**config.mk**
```make
export PLATFORM = asap7
export DESIGN_NAME = memory_access_unit
export DESIGN_NICKNAME = d
export VERILOG_FILES = /design/src/rtl/memory_access_unit.sv
export SDC_FILE = /design/constraint.sdc
export NUM_CORES = 1
export LEC_CHECK = 0
export BUFFER_PORTS_ARGS = -buffer_cell BUFx2_ASAP7_75t_R
export CORE_AREA = 1 1 17.1 17.3
export CORNER = BC
export CTS_CLUSTER_DIAMETER = 40
export CTS_CLUSTER_SIZE = 25
export DETAILED_ROUTE_END_ITERATION = 7
export DIE_AREA = 0 0 18.1 18.3
export GPL_TIMING_DRIVEN = 0
export PLACE_DENSITY_LB_ADDON = 0.08
export SLEW_MARGIN = 25
export SYNTH_ARGS = -nofsm -noshare
export SYNTH_HDL_FRONTEND = slang
export SYNTH_SLANG_ARGS = --single-unit
```
**constraint.sdc**
```tcl
# times in ps, capacitances in fF
create_clock -name i_CLK -period 430 [get_ports i_CLK]
set_input_delay 21.5 -clock i_CLK [delete_from_list [all_inputs] [get_ports i_CLK]]
set_output_delay 21.5 -clock i_CLK [all_outputs]
set_load 10 [all_outputs]
```
**src/rtl/memory_access_unit.sv**
```systemverilog
// memory_access_unit: MEM-stage data-RAM controller (byte/half/word store lanes, load extension, ack timeout).
// Latency: request registered one cycle after the access is seen; the result is registered on ack and shown in DONE (min 2 stall cycles).
// Backpressure: o_StallM holds the pipeline from access detection until ack or timeout, then drops for exactly one DONE cycle.
// Optional: define MISALIGN_TRAP_EN to trap misaligned half/word accesses without issuing a request (adds o_MisalignM).
module memory_access_unit #(
  parameter int DATA_WIDTH     = 32,
  parameter int ADDRESS_WIDTH  = 32,
  parameter int TIMEOUT_CYCLES = 16
) (
  input  logic                     i_CLK,
  input  logic                     i_RST,
  input  logic [ADDRESS_WIDTH-1:0] i_ALUOutM,
  input  logic [DATA_WIDTH-1:0]    i_WriteDataM,
  input  logic                     i_MemWriteM,
  input  logic [1:0]               i_MemtoRegM,
  input  logic [2:0]               i_MemDataSelM,
  input  logic [1:0]               i_RAM_selM,
  output logic                     o_mem_req,
  output logic                     o_mem_we,
  output logic [ADDRESS_WIDTH-1:0] o_mem_addr,
  output logic [DATA_WIDTH-1:0]    o_mem_wdata,
  output logic [3:0]               o_mem_be,
  output logic [1:0]               o_mem_bank,
  input  logic                     i_mem_ack,
  input  logic [DATA_WIDTH-1:0]    i_mem_rdata,
  output logic [DATA_WIDTH-1:0]    o_ReadDataM,
  output logic                     o_StallM,
`ifdef MISALIGN_TRAP_EN
  output logic                     o_MisalignM,
`endif
  output logic                     o_BusErrM
);

  localparam int CW = $clog2(TIMEOUT_CYCLES);
  localparam logic [CW-1:0] LAST_CNT = CW'(TIMEOUT_CYCLES - 1);

  typedef enum logic [1:0] {IDLE, BUSY, DONE} state_t;

  // Everything presented on the RAM port for one access.
  typedef struct packed {
    logic                     we;
    logic [ADDRESS_WIDTH-1:0] addr;
    logic [DATA_WIDTH-1:0]    wdata;
    logic [3:0]               be;
    logic [1:0]               bank;
  } req_t;

  state_t                  state, state_n;
  req_t                    req_q, req_c;
  logic                    req_vld;
  logic [CW-1:0]           cnt;
  logic [2:0]              sel_q;
  logic [1:0]              off_q;
  logic                    acc;
  logic                    is_byte, is_half;
  logic [1:0]              a;
  logic                    issue, finish, timeout, zero_rd, stall_c;
  logic [7:0]              byte_lane;
  logic [15:0]             half_lane;
  logic [DATA_WIDTH-1:0]   load_fmt;

  assign acc     = i_MemWriteM | (i_MemtoRegM == 2'b01);
  assign a       = i_ALUOutM[1:0];
  assign is_byte = (i_MemDataSelM == 3'b011) | (i_MemDataSelM == 3'b100);
  assign is_half = (i_MemDataSelM == 3'b001) | (i_MemDataSelM == 3'b010);

`ifdef MISALIGN_TRAP_EN
  logic misalign, trap;
  assign misalign = (is_half & a[0]) | (~is_byte & ~is_half & (a != 2'b00));
`endif

  // Build the RAM request (lanes, enables, aligned address) from the EX/MEM inputs.
  always_comb begin
    req_c      = '0;
    req_c.we   = i_MemWriteM;
    req_c.addr = {i_ALUOutM[ADDRESS_WIDTH-1:2], 2'b00};
    req_c.bank = i_RAM_selM;
    if (is_byte) begin
      req_c.be = 4'b0001 << a;
      if (i_MemWriteM) req_c.wdata = {4{i_WriteDataM[7:0]}};
    end else if (is_half) begin
      req_c.be = a[1] ? 4'b1100 : 4'b0011;
      if (i_MemWriteM) req_c.wdata = {2{i_WriteDataM[15:0]}};
    end else begin
      req_c.be = 4'b1111;
      if (i_MemWriteM) req_c.wdata = i_WriteDataM;
    end
  end

  // Extract the addressed lane from the returned word and extend it per the latched size/sign.
  always_comb begin
    byte_lane = i_mem_rdata[{off_q, 3'b000} +: 8];
    half_lane = off_q[1] ? i_mem_rdata[31:16] : i_mem_rdata[15:0];
    case (sel_q)
      3'b001:  load_fmt = {{16{half_lane[15]}}, half_lane};
      3'b010:  load_fmt = {16'h0000, half_lane};
      3'b011:  load_fmt = {{24{byte_lane[7]}}, byte_lane};
      3'b100:  load_fmt = {24'h000000, byte_lane};
      default: load_fmt = i_mem_rdata;
    endcase
  end

  // State register.
  always_ff @(posedge i_CLK or negedge i_RST) begin
    if (!i_RST) state <= IDLE;
    else        state <= state_n;
  end

  // Next-state and stall decode; ack in the timeout cycle takes priority over the error.
  always_comb begin
    state_n = state;
    stall_c = 1'b0;
    issue   = 1'b0;
    finish  = 1'b0;
    timeout = 1'b0;
    zero_rd = 1'b0;
`ifdef MISALIGN_TRAP_EN
    trap    = 1'b0;
`endif
    case (state)
      IDLE: begin
        if (acc) begin
          stall_c = 1'b1;
`ifdef MISALIGN_TRAP_EN
          if (misalign) begin
            trap    = 1'b1;
            zero_rd = 1'b1;
            state_n = DONE;
          end else begin
            issue   = 1'b1;
            state_n = BUSY;
          end
`else
          issue   = 1'b1;
          state_n = BUSY;
`endif
        end
      end
      BUSY: begin
        stall_c = 1'b1;
        if (i_mem_ack) begin
          finish  = 1'b1;
          state_n = DONE;
        end else if (cnt == LAST_CNT) begin
          timeout = 1'b1;
          zero_rd = 1'b1;
          state_n = DONE;
        end
      end
      DONE:    state_n = IDLE;
      default: state_n = IDLE;
    endcase
  end

  // Request/response datapath: latch on issue, clear on completion, count BUSY cycles.
  always_ff @(posedge i_CLK or negedge i_RST) begin
    if (!i_RST) begin
      req_q       <= '0;
      req_vld     <= 1'b0;
      cnt         <= '0;
      sel_q       <= 3'b000;
      off_q       <= 2'b00;
      o_ReadDataM <= '0;
      o_BusErrM   <= 1'b0;
    end else begin
      o_BusErrM <= timeout;
      if (issue) begin
        req_q   <= req_c;
        req_vld <= 1'b1;
        cnt     <= '0;
        sel_q   <= i_MemDataSelM;
        off_q   <= a;
      end else if (finish || timeout) begin
        req_q   <= '0;
        req_vld <= 1'b0;
        cnt     <= '0;
      end else if (state == BUSY) begin
        cnt <= cnt + 1'b1;
      end
      if (finish)       o_ReadDataM <= req_q.we ? '0 : load_fmt;
      else if (zero_rd) o_ReadDataM <= '0;
    end
  end

`ifdef MISALIGN_TRAP_EN
  // One-cycle misalignment flag, visible in the DONE cycle.
  always_ff @(posedge i_CLK or negedge i_RST) begin
    if (!i_RST) o_MisalignM <= 1'b0;
    else        o_MisalignM <= trap;
  end
`endif

  assign o_mem_req   = req_vld;
  assign o_mem_we    = req_q.we;
  assign o_mem_addr  = req_q.addr;
  assign o_mem_wdata = req_q.wdata;
  assign o_mem_be    = req_q.be;
  assign o_mem_bank  = req_q.bank;
  // Reset forces stall low even while an access is presented.
  assign o_StallM    = stall_c & i_RST;

endmodule

```
==> Word-level counts from Yosys, hierarchy flattened <==
Index checks and enable logic that the tools add are counted.
W data, S select, Z words.
{ "totals": {"reg_bits": 116, "wordCells": 68, "out_inout_bits": 106} }
{ "classes": {"reduce_logical": 6, "bitwise": 4, "n_shift": 2, "eq_ne": 13, "muxes": 30, "addsub": 1} }
{ "ops": {"columns": ["op", "count"], "rows": [
  ["$mux W32", 6],
  ["$mux W71", 2],
  ["$pmux W32 S4", 1],
  ["$mux W36", 2],
  ["$shiftx A32 B6 Y8", 1],
  ["$mux W16", 1],
  ["$mux W4", 4],
  ["$eq A3 B2 Y1 const B", 4],
  ["$mux W1", 9],
  ["$eq A3 B1 Y1 const B", 2],
  ["$eq A3 B3 Y1 const B", 2],
  ["$mux W2", 3],
  ["$add A4 B1 Y4 const B", 1],
  ["$eq A2 B1 Y1 const B", 2],
  ["$eq A4 B4 Y1 const B", 1],
  ["$pmux W2 S2", 1],
  ["$reduce_bool A2 Y1", 2],
  ["$shl A1 B2 Y4 const A", 1],
  ["$ne A3 B3 Y1 const B", 1],
  ["$or A1 B1 Y1", 3],
  ["$reduce_bool A3 Y1", 1],
  ["$logic_not A2 Y1", 1],
  ["$ne A2 B2 Y1 const B", 1],
  ["$pmux W1 S2", 1],
  ["other kinds (3)", 3]
]} }

==> Logic depth before layout (Yosys ltp) <==
Gate-level depths: netlist (run 1).
{ "logic_depth": {"depth_word": 7, "mapped_depth": 8, "ltp_nobuf": 5} }

==> Worst setup path before layout (run 1) <==
No wires, ideal clock.
{ "synth_timing": {"path_type": "register to register", "from": "register cnt[0]", "to": "register req_q, in the netlist o_mem_addr[10]", "stages_incl_launch_ff": 7, "arrival_ps": 184.5, "setup_ps": 5.5, "path_slack_ps": 240.0, "required_ps": 424.5, "period_less_slack_ps": 190.0, "cell_sequence": "DFFASRHQNx1 OR4x1 AO21x2 AND2x4 BUFx3 BUFx3 AO22x2"} }
{ "synth_via": {"elab_chain_len": 6} }
{ "synth_lines": {"columns": ["item", "line_no", "rtl"], "rows": [
  ["from (decl)", "51", "logic [CW-1:0] cnt;"],
  ["from (signal assigned)", "178", "cnt <= cnt + 1'b1;"],
  ["$eq A4 B4 Y1", "144", "end else if (cnt == LAST_CNT) begin"],
  ["$mux W1", "144", null],
  ["$mux W1", "141", "if (i_mem_ack) begin"],
  ["$mux W1", "120", "case (state)"],
  ["$logic_or A1 B1 Y1", "173", "end else if (finish || timeout) begin"],
  ["$reduce_bool A2 Y1 (no line)", null, null],
  ["to (signal assigned)", "168", "req_q <= req_c;"],
  ["to (decl)", "49", "req_t req_q, req_c;"]
]} }
Every way passes these cells.
A chain may end at the register's enable or synchronous reset.

==> Worst setup path after layout (run 1) <==
{ "layout_timing": {"from": "register state[1]", "to": "output o_StallM"} }
{ "layout_via": {"elab_chain_len": 3, "word_cells_on_any_way": 4, "cone_classes": "eq/ne: 1; mux: 1; bitwise: 1; reduce/logical: 1"} }
{ "layout_lines": {"columns": ["item", "line_no", "rtl"], "rows": [
  ["from (decl)", "48", "state_t state, state_n;"],
  ["from (signal assigned)", "106", "else state <= state_n;"],
  ["$eq A2 B1 Y1 / $logic_not A2 Y1 (equally long branches)", "120", null],
  ["$pmux W1 S2 (*)", "120", null],
  ["$and A1 B1 Y1 (*)", "200", "assign o_StallM = stall_c & i_RST;"],
  ["to (decl)", "27", "output logic o_StallM,"]
]} }
Every way passes the cells marked *; elsewhere a longest branch is shown, timed or not.

==> summary.txt, run 1 <==
Status
  – Run status: complete, no violations

Worst setup path
  – CP required: 409 ps
  – Slowest cell delay on critical path: 58 ps
  – Crit-path max FO: 10
  – CP arrival: 227 ps
  – Crit. End Element: primary output
  – Crit start category: register
  – CP cell instances: NAND3x1 > NAND2x1 > AND2x2 > BUFx2
  – Setup CP Type: register to primary output
  – Worst path slowest cell: DFFASRHQNx1

Clocking
  – Htree depth: 4
  – Num CTS Buffers: 17
  – Clk root buf: BUFx4
  – CTS tree: done
  – Sink Count: 114
  – CTS Buffer Depth: 2
  – Skew-Pair Late Insertion Delay: 61 ps
  – Post-cts sizing count: 0
  – Clk pin slew, worst setup/hold paths: 10 ps

STA
  – Fin. Hold Viols: 0
  – Minimum clock period: 248.9 ps
  – Slew Limit Fails: 0
  – Final Cycle Share: 57.87%
  – Max-slew headroom: 67.21%
  – Worst-Margin Slew: 104.9 ps
  – Unrepaired setup endpoints after global routing: no
  – Setup TNS: 0 ps
  – Clk_skew: 3.102 ps
  – Worst Hold Slack: 1.813 ps
  – Fmax: 4018 MHz
  – Endpoints failing setup: 0

Placed design
  – RePlAce Congestion: 0.5678
  – DP Wirelength: 1858 um
  – I/O Buffers: 208

Detailed routing
  – First-iteration detailed-routing DRC count: 193
  – M3 WL: 1231 um
  – Total iterations of the first detailed-routing run: 4
  – M4 WL post-DR: 244 um
  – WL/cell: 2.044 um
  – Aggregate routed wire length: 2619 um
  – DRT M2 WL: 1024 um
  – Antenna viol nets, final: 0
  – Vias: 8057
  – Via density: 6.290
  – Detailed-route DRC error count: 0

Pwr
  – LEAKAGE: 63.57 nW
  – Maximum VDD drop: 8.370 mV
  – Power Density: 22100 nW/um^2

Cells and area
  – Commonest cells after routing, fill and taps aside: 454 x BUFx2, 116 x INVx1, 114 x DFFASRHQNx1, 114 x TIEHIx1, 68 x AO21x1
  – NumNets Final: 1256
  – Share of layout cells above drive strength 1: 52.97%
  – Area grow syn2layout: 52.66%
  – Layout Utilization: 50.95%
  – Most common cell after layout, fill and taps aside: BUFx2
  – Antenna fix cells: 0

Floorplan
  – Std-Cell Core Area: 259.8 sq um
  – Die ar.: 331.2 sq um
  – Initial Utilization: 33.38%
  – I/O Pins: 213
  – Rows: 60
  – Chip width: 18.10 um
  – Die Ht: 18.30 um

Synth
  – Mapped Avg Cell Area: 0.1475 sq um
  – Mapped cell area: 86.72 sq um
  – Post-synthesis async set-or-reset flop share: 100.0%
  – FF+latch count, synth: 114
  – Mapped Cells: 588
  – YS warnings: 1
  – Seq/Total Area, Yosys: 49.83%
  – Yosys cell types: 34
  – Dominant synthesized flop cell: DFFASRHQNx1

Global routing
  – Total global routing overflow: 0
  – GR Util All Layers: 9.527%
  – First-pass GRT wire length: 4002 um
  – Vias in the first global route: 7670
  – Largest net degree at the start of global routing: 46

Hold path
  – HP Class: input port to register

Flow run
  – Max Cap Violations: 0
## routing by layer
| layer | GRT usage (%) | part of all wire [%] |
|---|---|---|
| M7 | 0 | 0 |
| M4 | 3.302 | 9.3 |
| M2 | 22.27 | 39 |
| M6 | 0 | 0 |
| M3 | 18.27 | 47 |
| M5 | 3.143 | 4.5 |
## stage by stage
stage                     std cells  total power, mW  area [sq um]  setup WS (ps)
after floorplan                 702            1.974         91.71          240.0
after global placement         1030            2.308         110.4          149.8
after detailed placement       1032            2.309         111.0          221.9
after CTS                      1270            2.933         131.6          178.0
after global routing           1281            3.014         132.4          169.3
final                          1281            2.926         132.4          181.1
## critical path: cells and delay by family (launching register included)
kind | cells | cell delay [ps]
flops | 1 | 58
buf+inv | 1 | 25
simple gates | 3 | 81
## state kept, by name, indices dropped and copies added (netlist names)
register     flops
o_mem_be         4
o_mem_addr      30
state            2
off_q            2
o_mem_req        1
sel_q            3
o_mem_we         1
o_mem_bank       2
cnt              4
o_ReadDataM     32
o_BusErrM        1
o_mem_wdata     32
## worst paths after layout
check | startpoint | to | slack, ps | cells past startpoint
max in group asynchronous | i_RST | o_mem_wdata[30] | 371 | 5
worst min register to register | o_mem_be[0] | o_mem_be[0] | 39 | 1
worst max register to register | cnt[0] | o_mem_addr[23] | 204 | 7
worst min-delay path | i_ALUOutM[0] | off_q[0] | 2 | 4
worst max-delay path | state[1] | o_StallM | 181 | 4
min in group asynchronous | i_RST | o_ReadDataM[5] | 8 | 5
## power by group
| part | total [mW] | internal, mW | switching [mW] |
|---|---|---|---|
| combinational | 1.74 | 0.644 | 1.09 |
| sequential | 0.679 | 0.612 | 0.0670 |
| clock | 0.508 | 0.330 | 0.178 |
| total | 2.93 | 1.59 | 1.34 |
## cell usage after synthesis, drive strengths merged (2+ instances only)
cell type | number | area, sq um
AO22 | 73 | 10.02
DFFASRHQN | 114 | 43.22
OR2 | 4 | 0.3499
NAND2 | 5 | 0.4957
XNOR2 | 5 | 0.8019
AOI211 | 2 | 0.3499
AND3 | 13 | 1.137
OA21 | 6 | 0.6124
OAI22 | 4 | 0.5832
AOI21 | 3 | 0.3499
OA211 | 4 | 0.4666
OR3 | 2 | 0.1750
BUF | 37 | 3.106
XOR2 | 2 | 0.3208
AND2 | 65 | 5.803
AO221 | 23 | 3.353
AO21 | 69 | 6.051
INV | 117 | 5.132
OR4 | 2 | 0.2041
NOR2 | 6 | 0.5249
AO32 | 27 | 3.149
## cell families (layout without fill, tap and decap cells)
kind of cell | count (synthesis) | count (layout) | share of synthesized area (%)
xor+xnor | 7 | 7 | 1.295
buf+inv | 154 | 613 | 9.499
flops | 114 | 114 | 49.83
compound gates | 212 | 212 | 28.88
other cells | 2 | 116 | 0.1009
simple gates | 99 | 99 | 10.39
## layout make-up
cell class	instances	area (sq um)
Buffer	37	3.106
Clock buffer	25	5.001
Clock inverter	6	0.4666
Fill cell	1504	127.4
Inverter	117	5.132
Multi-Input combinational cell	318	35.18
Sequential cell	114	43.22
Tap cell	120	3.499
Tie cell	116	5.074
Timing Repair Buffer	428	31.71
## what timing repair did
item,CTS,global route
setup buffers,0,0
hold endpoints to repair,135,12
endpoints found under the setup margin,0,0
hold buffers,207,11
(Power assumes the default switching activity.)
==> inputs of run 2 (changes only) <==
==> constraint.sdc (replaced) <==
# times in ps, capacitances in fF
create_clock -name i_CLK -period 250 [get_ports i_CLK]
set_input_delay 12.5 -clock i_CLK [delete_from_list [all_inputs] [get_ports i_CLK]]
set_output_delay 12.5 -clock i_CLK [all_outputs]
set_load 10 [all_outputs]
==> run 2 against run 1 <==
Net effect:
- core utilization grew 2.4 points
- first-iteration DRC count rose by 6.7%
- power rose by 76%
- critical endpoint is now o_mem_addr[23]
- die area unchanged
- cell area is 4.6% higher
- critical path type is now register to register
- routed wire length up 4.5%
- via count is 5.0% higher
- global-route usage up 0.16 points
- critical path depth up 4
- sequential power increased by 72%
- register-to-register slack lost 180 ps
- largest power group unchanged
==> summary.txt, run 2 (same netlist as run 1, synthesis figures left out) <==
Status
  – Run status: complete, no violations

Clocking
  – Skew-Pair Late Insertion Delay: 61 ps
  – Post-CTS setup buffers: 0
  – CTS Buffer Depth: 2
  – Clk root buf: BUFx4
  – Sink Count: 114
  – Htree depth: 4
  – Num CTS Buffers: 17
  – Clk pin slew, worst setup/hold paths: 10 ps
  – CTS tree: done

Global routing
  – GR Util All Layers: 9.687%
  – First-pass GRT wire length: 4053 um
  – Vias in the first global route: 7690
  – Total global routing overflow: 0
  – Largest net degree at the start of global routing: 46

STA
  – Endpoints failing setup: 0
  – Unrepaired setup endpoints after global routing: no
  – Slew Limit Fails: 0
  – Clk_skew: 3.119 ps
  – Max-slew headroom: 66.36%
  – Setup TNS: 0 ps
  – Worst-Margin Slew: 107.6 ps
  – Final Cycle Share: 92.32%
  – Minimum clock period: 230.8 ps
  – Fmax: 4333 MHz
  – Fin. Hold Viols: 0

Worst setup path
  – Crit start category: register
  – CP cell instances: INVx1 > NAND2x1 > AO21x2 > AND2x4 > BUFx3 > BUFx3 > AO22x2 > BUFx2
  – CP bufs+invs: 4
  – Slowest cell delay on critical path: 56 ps
  – Crit-path max FO: 10
  – Top delay family on crit path: buffers and inverters
  – CP required: 296 ps
  – CP arrival: 277 ps
  – Crit. End Element: register
  – CP most frequent cell: BUFx3
  – Setup CP Type: register to register
  – Worst path slowest cell: DFFASRHQNx1

Detailed routing
  – Detailed-route DRC error count: 0
  – Total iterations of the first detailed-routing run: 4
  – Aggregate routed wire length: 2737 um
  – WL/cell: 2.008 um
  – Vias: 8462
  – Via density: 6.208
  – First-iteration detailed-routing DRC count: 206
  – Antenna viol nets, final: 0

Pwr
  – Combinational share of power: 60.3%
  – LEAKAGE: 67.44 nW
  – Reg power frac: 22.7%
  – Internal power: 2.807 mW
  – Power Density: 37170 nW/um^2
  – Switching Fraction: 45.48%
  – Maximum VDD drop: 14.35 mV
  – Sw power: 2.341 mW
  – Clk pwr share: 17.0%

Placed design
  – DP Wirelength: 1858 um
  – Placed inst area: 111.0 sq um
  – Placed Cells incl. Taps: 1032
  – I/O Buffers: 208
  – RePlAce Congestion: 0.5678

Floorplan
  – Rows: 60
  – Initial Utilization: 33.38%
  – I/O Pins: 213
  – Die ar.: 331.2 sq um
  – Std-Cell Core Area: 259.8 sq um
  – Chip width: 18.10 um
  – Die Ht: 18.30 um

Hold path
  – HP Class: input port to register

Cells and area
  – Area grow syn2layout: 59.70%
  – Most common cell after layout, fill and taps aside: BUFx2
  – Multi-input logic area: 35.31 sq um
  – Register area: 43.22 sq um
  – Commonest cells after routing, fill and taps aside: 536 x BUFx2, 116 x INVx1, 114 x DFFASRHQNx1, 114 x TIEHIx1, 68 x AO21x1
  – Share of layout cells above drive strength 1: 56.15%
  – Antenna fix cells: 0
  – Finished Layout Cells: 1363
  – Fillers: 1514
  – Fin area: 138.5 sq um
  – NumNets Final: 1338

Flow run
  – Max Cap Violations: 0
==> run 2: cell count changes in the layout (fill, tap and decap cells not counted) <==
cell	before	now
NAND3x2	0	1
NAND3x1	1	0
BUFx2	454	536
==> run 2: worst reg2reg max path: cells and delay by family, from the launching register on <==
family	cells	stage delay, ps
AOI/OAI and AO/OA	2	45
buffers and inverters	4	75
DFF	1	56
and+or+nand+nor	2	40
==> run 2: path summary, 6_finish.rpt <==
| kind | startpoint | end | slack, ps | cells past startpoint |
|---|---|---|---|---|
| min in group asynchronous | i_RST | o_ReadDataM[24] | 9 | 6 |
| worst max-delay path | state[0] | o_mem_addr[23] | 19 | 8 |
| worst max register to register | state[0] | o_mem_addr[23] | 19 | 8 |
| worst min register to register | o_mem_be[0] | o_mem_be[0] | 39 | 1 |
| worst min-delay path | i_ALUOutM[24] | o_mem_addr[24] | 2 | 5 |
| max in group asynchronous | i_RST | o_mem_wdata[9] | 188 | 7 |
==> run 2: area by class of cell <==
cell class	instances	share of cell area (%)
flip-flops and latches	114	31.20
repair buffers	510	27.21
multi-input cells	318	25.50
inverters	117	3.706
tie cells	116	3.664
clock buffers	25	3.611
well taps	120	2.527
plain buffers	37	2.242
clock inverters	6	0.3369
==> run 2: power groups by stage <==
stage               clock [mW]  sequential [mW]  combinational (mW)
floorplan                    0             1.17                2.22
detailed placement           0             1.18                2.79
global route             0.909             1.18                3.20
finish                   0.875             1.17                3.10
CTS                      0.886             1.17                3.03
global placement             0             1.18                2.79
==> run 2: metrics by stage <==
| step | setup WS, ps | utilization, % | total power, mW | hold slack [ps] |
|---|---|---|---|---|
| after floorplan | 60.01 | - | 3.395 | -4.404 |
| after global placement | -12.17 | 42.48 | 3.969 | 27.77 |
| after detailed placement | 41.86 | 42.73 | 3.971 | 23.16 |
| after CTS | 6.981 | 50.81 | 5.089 | -21.06 |
| after global routing | 9.300 | 53.31 | 5.296 | 0.06941 |
| final | 19.20 | 53.31 | 5.148 | 1.744 |
==> run 2: what timing repair did <==
item	in CTS	in global routing
hold buffers	213	87
endpoints found under the setup margin	0	1
endpoints found under the hold margin	146	56
resized for setup	0	1
==> run 2: per-layer routing <==
layer / part of all wire, % / wire length, um / track usage [%] / vias to the layer above
M7: 0 / 0 / 0 / -
M6: 0 / 0 / 0 / 0
M5: 4.0 / 110 / 3.059 / 0
M4: 9.5 / 259 / 3.302 / 145
M3: 49 / 1329 / 18.90 / 528
M2: 38 / 1038 / 22.43 / 4586
M1: - / - / - / 3203
==> inputs of run 3 (changes only) <==
--- a/config.mk
+++ b/config.mk
@@ -6,12 +6,12 @@
 export NUM_CORES = 1
 export LEC_CHECK = 0
 export BUFFER_PORTS_ARGS = -buffer_cell BUFx2_ASAP7_75t_R
-export CORE_AREA = 1 1 17.1 17.3
+export CORE_AREA = 1 1 14.5 14.7
 export CORNER = BC
 export CTS_CLUSTER_DIAMETER = 40
 export CTS_CLUSTER_SIZE = 25
 export DETAILED_ROUTE_END_ITERATION = 7
-export DIE_AREA = 0 0 18.1 18.3
+export DIE_AREA = 0 0 15.5 15.7
 export GPL_TIMING_DRIVEN = 0
 export PLACE_DENSITY_LB_ADDON = 0.08
 export SLEW_MARGIN = 25
==> run 3 against run 2 <==
Net effect:
- sequential share of layout area up 0.42 points
- clock power is 11% lower
- worst setup slack got worse by 9.9 ps
- largest power group unchanged
- via count is 1.2% higher
- fmax decreased by 4.1%
- critical path type is now register to primary output
- critical endpoint is now o_StallM
==> summary.txt, run 3 (same netlist as run 1, synthesis figures left out) <==
Worst setup path
  – Worst path slowest cell: DFFASRHQNx1
  – CP required: 238 ps
  – CP arrival: 228 ps
  – Worst reg-to-reg setup slack: 22 ps
  – Crit start category: register
  – Slowest cell delay on critical path: 58 ps
  – CP cell instances: NAND3x1 > NAND2x1 > AND2x2 > BUFx2
  – Setup CP Type: register to primary output
  – FF-to-FF End: o_mem_addr[12]
  – R2R depth: 7
  – Crit-path max FO: 10
  – Reg2Reg Launch Point: cnt[0]
  – Crit. End Element: primary output

Hold path
  – HP Class: input port to register
  – Hold Path Origin: i_WriteDataM[24]
  – Hold Path Stages: 5
  – WHS Endpoint: o_mem_wdata[24]

Floorplan
  – Die ar.: 243.4 sq um
  – I/O Pins: 213
  – Die Ht: 15.70 um
  – Rows: 50
  – Std-Cell Core Area: 181.5 sq um
  – Initial Utilization: 47.78%
  – Chip width: 15.50 um

STA
  – Fmax: 4154 MHz
  – Clk_skew: 3.517 ps
  – Worst Hold Slack: 1.571 ps
  – Final Cycle Share: 96.30%
  – Final WS setup: 9.258 ps
  – Fin. Hold Viols: 0
  – Minimum clock period: 240.7 ps
  – Unrepaired setup endpoints after global routing: no
  – Setup TNS: 0 ps
  – Endpoints failing setup: 0
  – Worst-Margin Slew: 97.98 ps
  – Slew Limit Fails: 0
  – Max-slew headroom: 69.38%

Clocking
  – Clk pin slew, worst setup/hold paths: 12 ps
  – Sink Count: 114
  – CTS tree: done
  – Clk root buf: BUFx4
  – Num CTS Buffers: 17
  – Htree depth: 4
  – CTS Buffer Depth: 2
  – Skew-Pair Late Insertion Delay: 61 ps

Cells and area
  – Area grow syn2layout: 57.57%
  – Commonest cells after routing, fill and taps aside: 525 x BUFx2, 116 x INVx1, 114 x DFFASRHQNx1, 114 x TIEHIx1, 68 x AO21x1
  – Antenna fix cells: 0
  – Fin area: 136.6 sq um
  – Share of layout cells above drive strength 1: 55.72%
  – NumNets Final: 1327
  – Finished Layout Cells: 1333
  – Most common cell after layout, fill and taps aside: BUFx2
  – Layout Utilization: 75.28%

Placed design
  – Placed inst area: 110.4 sq um
  – I/O Buffers: 208
  – Placed Cells incl. Taps: 1012
  – RePlAce Congestion: 0.5961
  – Setup WS pre-CTS: 42.38 ps
  – DP Wirelength: 1775 um

Flow run
  – Max Cap Violations: 0

Detailed routing
  – Via density: 6.425
  – Aggregate routed wire length: 2604 um
  – Detailed-route DRC error count: 0
  – Total iterations of the first detailed-routing run: 4
  – WL/cell: 1.953 um
  – Antenna viol nets, final: 0
  – Vias: 8564
  – First-iteration detailed-routing DRC count: 224

Pwr
  – Pwr Total: 5.035 mW
  – Maximum VDD drop: 10.09 mV
  – LEAKAGE: 66.20 nW
  – Power Density: 36850 nW/um^2

Global routing
  – Largest net degree at the start of global routing: 45
  – GR Util All Layers: 12.56%
  – Total global routing overflow: 0
  – Vias in the first global route: 7921
  – First-pass GRT wire length: 3894 um

Status
  – Run status: complete, no violations
==> run 3: changes by cell type in the layout (fill, tap and decap cells not counted), sizes merged <==
cell,delta
BUF,-17
INV,+6
CKINVDC,+1
==> run 3: worst max path at each step <==
stage / slack (ps) / depth (start not counted) / endpoint / startpoint
2_1_floorplan: 60 / 6 / o_mem_addr[10] / cnt[0]
3_3_place_gp: -1 / 3 / o_StallM / i_RST
3_5_place_dp: 42 / 6 / o_mem_addr[22] / cnt[0]
4_1_cts: 9 / 4 / o_StallM / state[1]
5_1_grt: 2 / 4 / o_StallM / state[1]
6_report: 9 / 4 / o_StallM / state[1]
==> run 3: area by class of cell <==
class                   instances  area, sq um
fillers                       903        44.88
tie cells                     116        5.074
multi-input cells             318        35.18
well taps                     100        2.916
repair buffers                499        36.89
inverters                     117        5.132
plain buffers                  37        3.106
flip-flops and latches        114        43.22
clock buffers                  19        3.718
clock inverters                13        1.414
==> run 3: timing repair <==
item,4_1_cts,5_1_grt
endpoints found under the hold margin,187,51
endpoints found under the setup margin,0,0
hold buffers,211,78
resized for setup,0,0
setup buffers,0,0
==> run 3: power breakdown <==
| group | internal [mW] | total (mW) | switching, mW | leakage, nW |
|---|---|---|---|---|
| sequential | 1.05 | 1.17 | 0.119 | 12.5 |
| combinational | 1.17 | 3.08 | 1.91 | 49.3 |
| clock | 0.446 | 0.782 | 0.335 | 4.44 |
==> run 3: metal layers <==
layer	up-vias	routed length [um]	track usage, %
M7	-	0	0
M6	0	0	0
M5	0	129	4.306
M4	151	306	4.489
M3	714	1309	26.30
M2	4516	858	26.28
M1	3183	-	-
==> run 3: critical path: cells and delay by family, from the launching register on <==
kind	cells	cell delay, ps
flip-flops	1	58
buffers and inverters	1	25
AND/OR/NAND/NOR	3	82
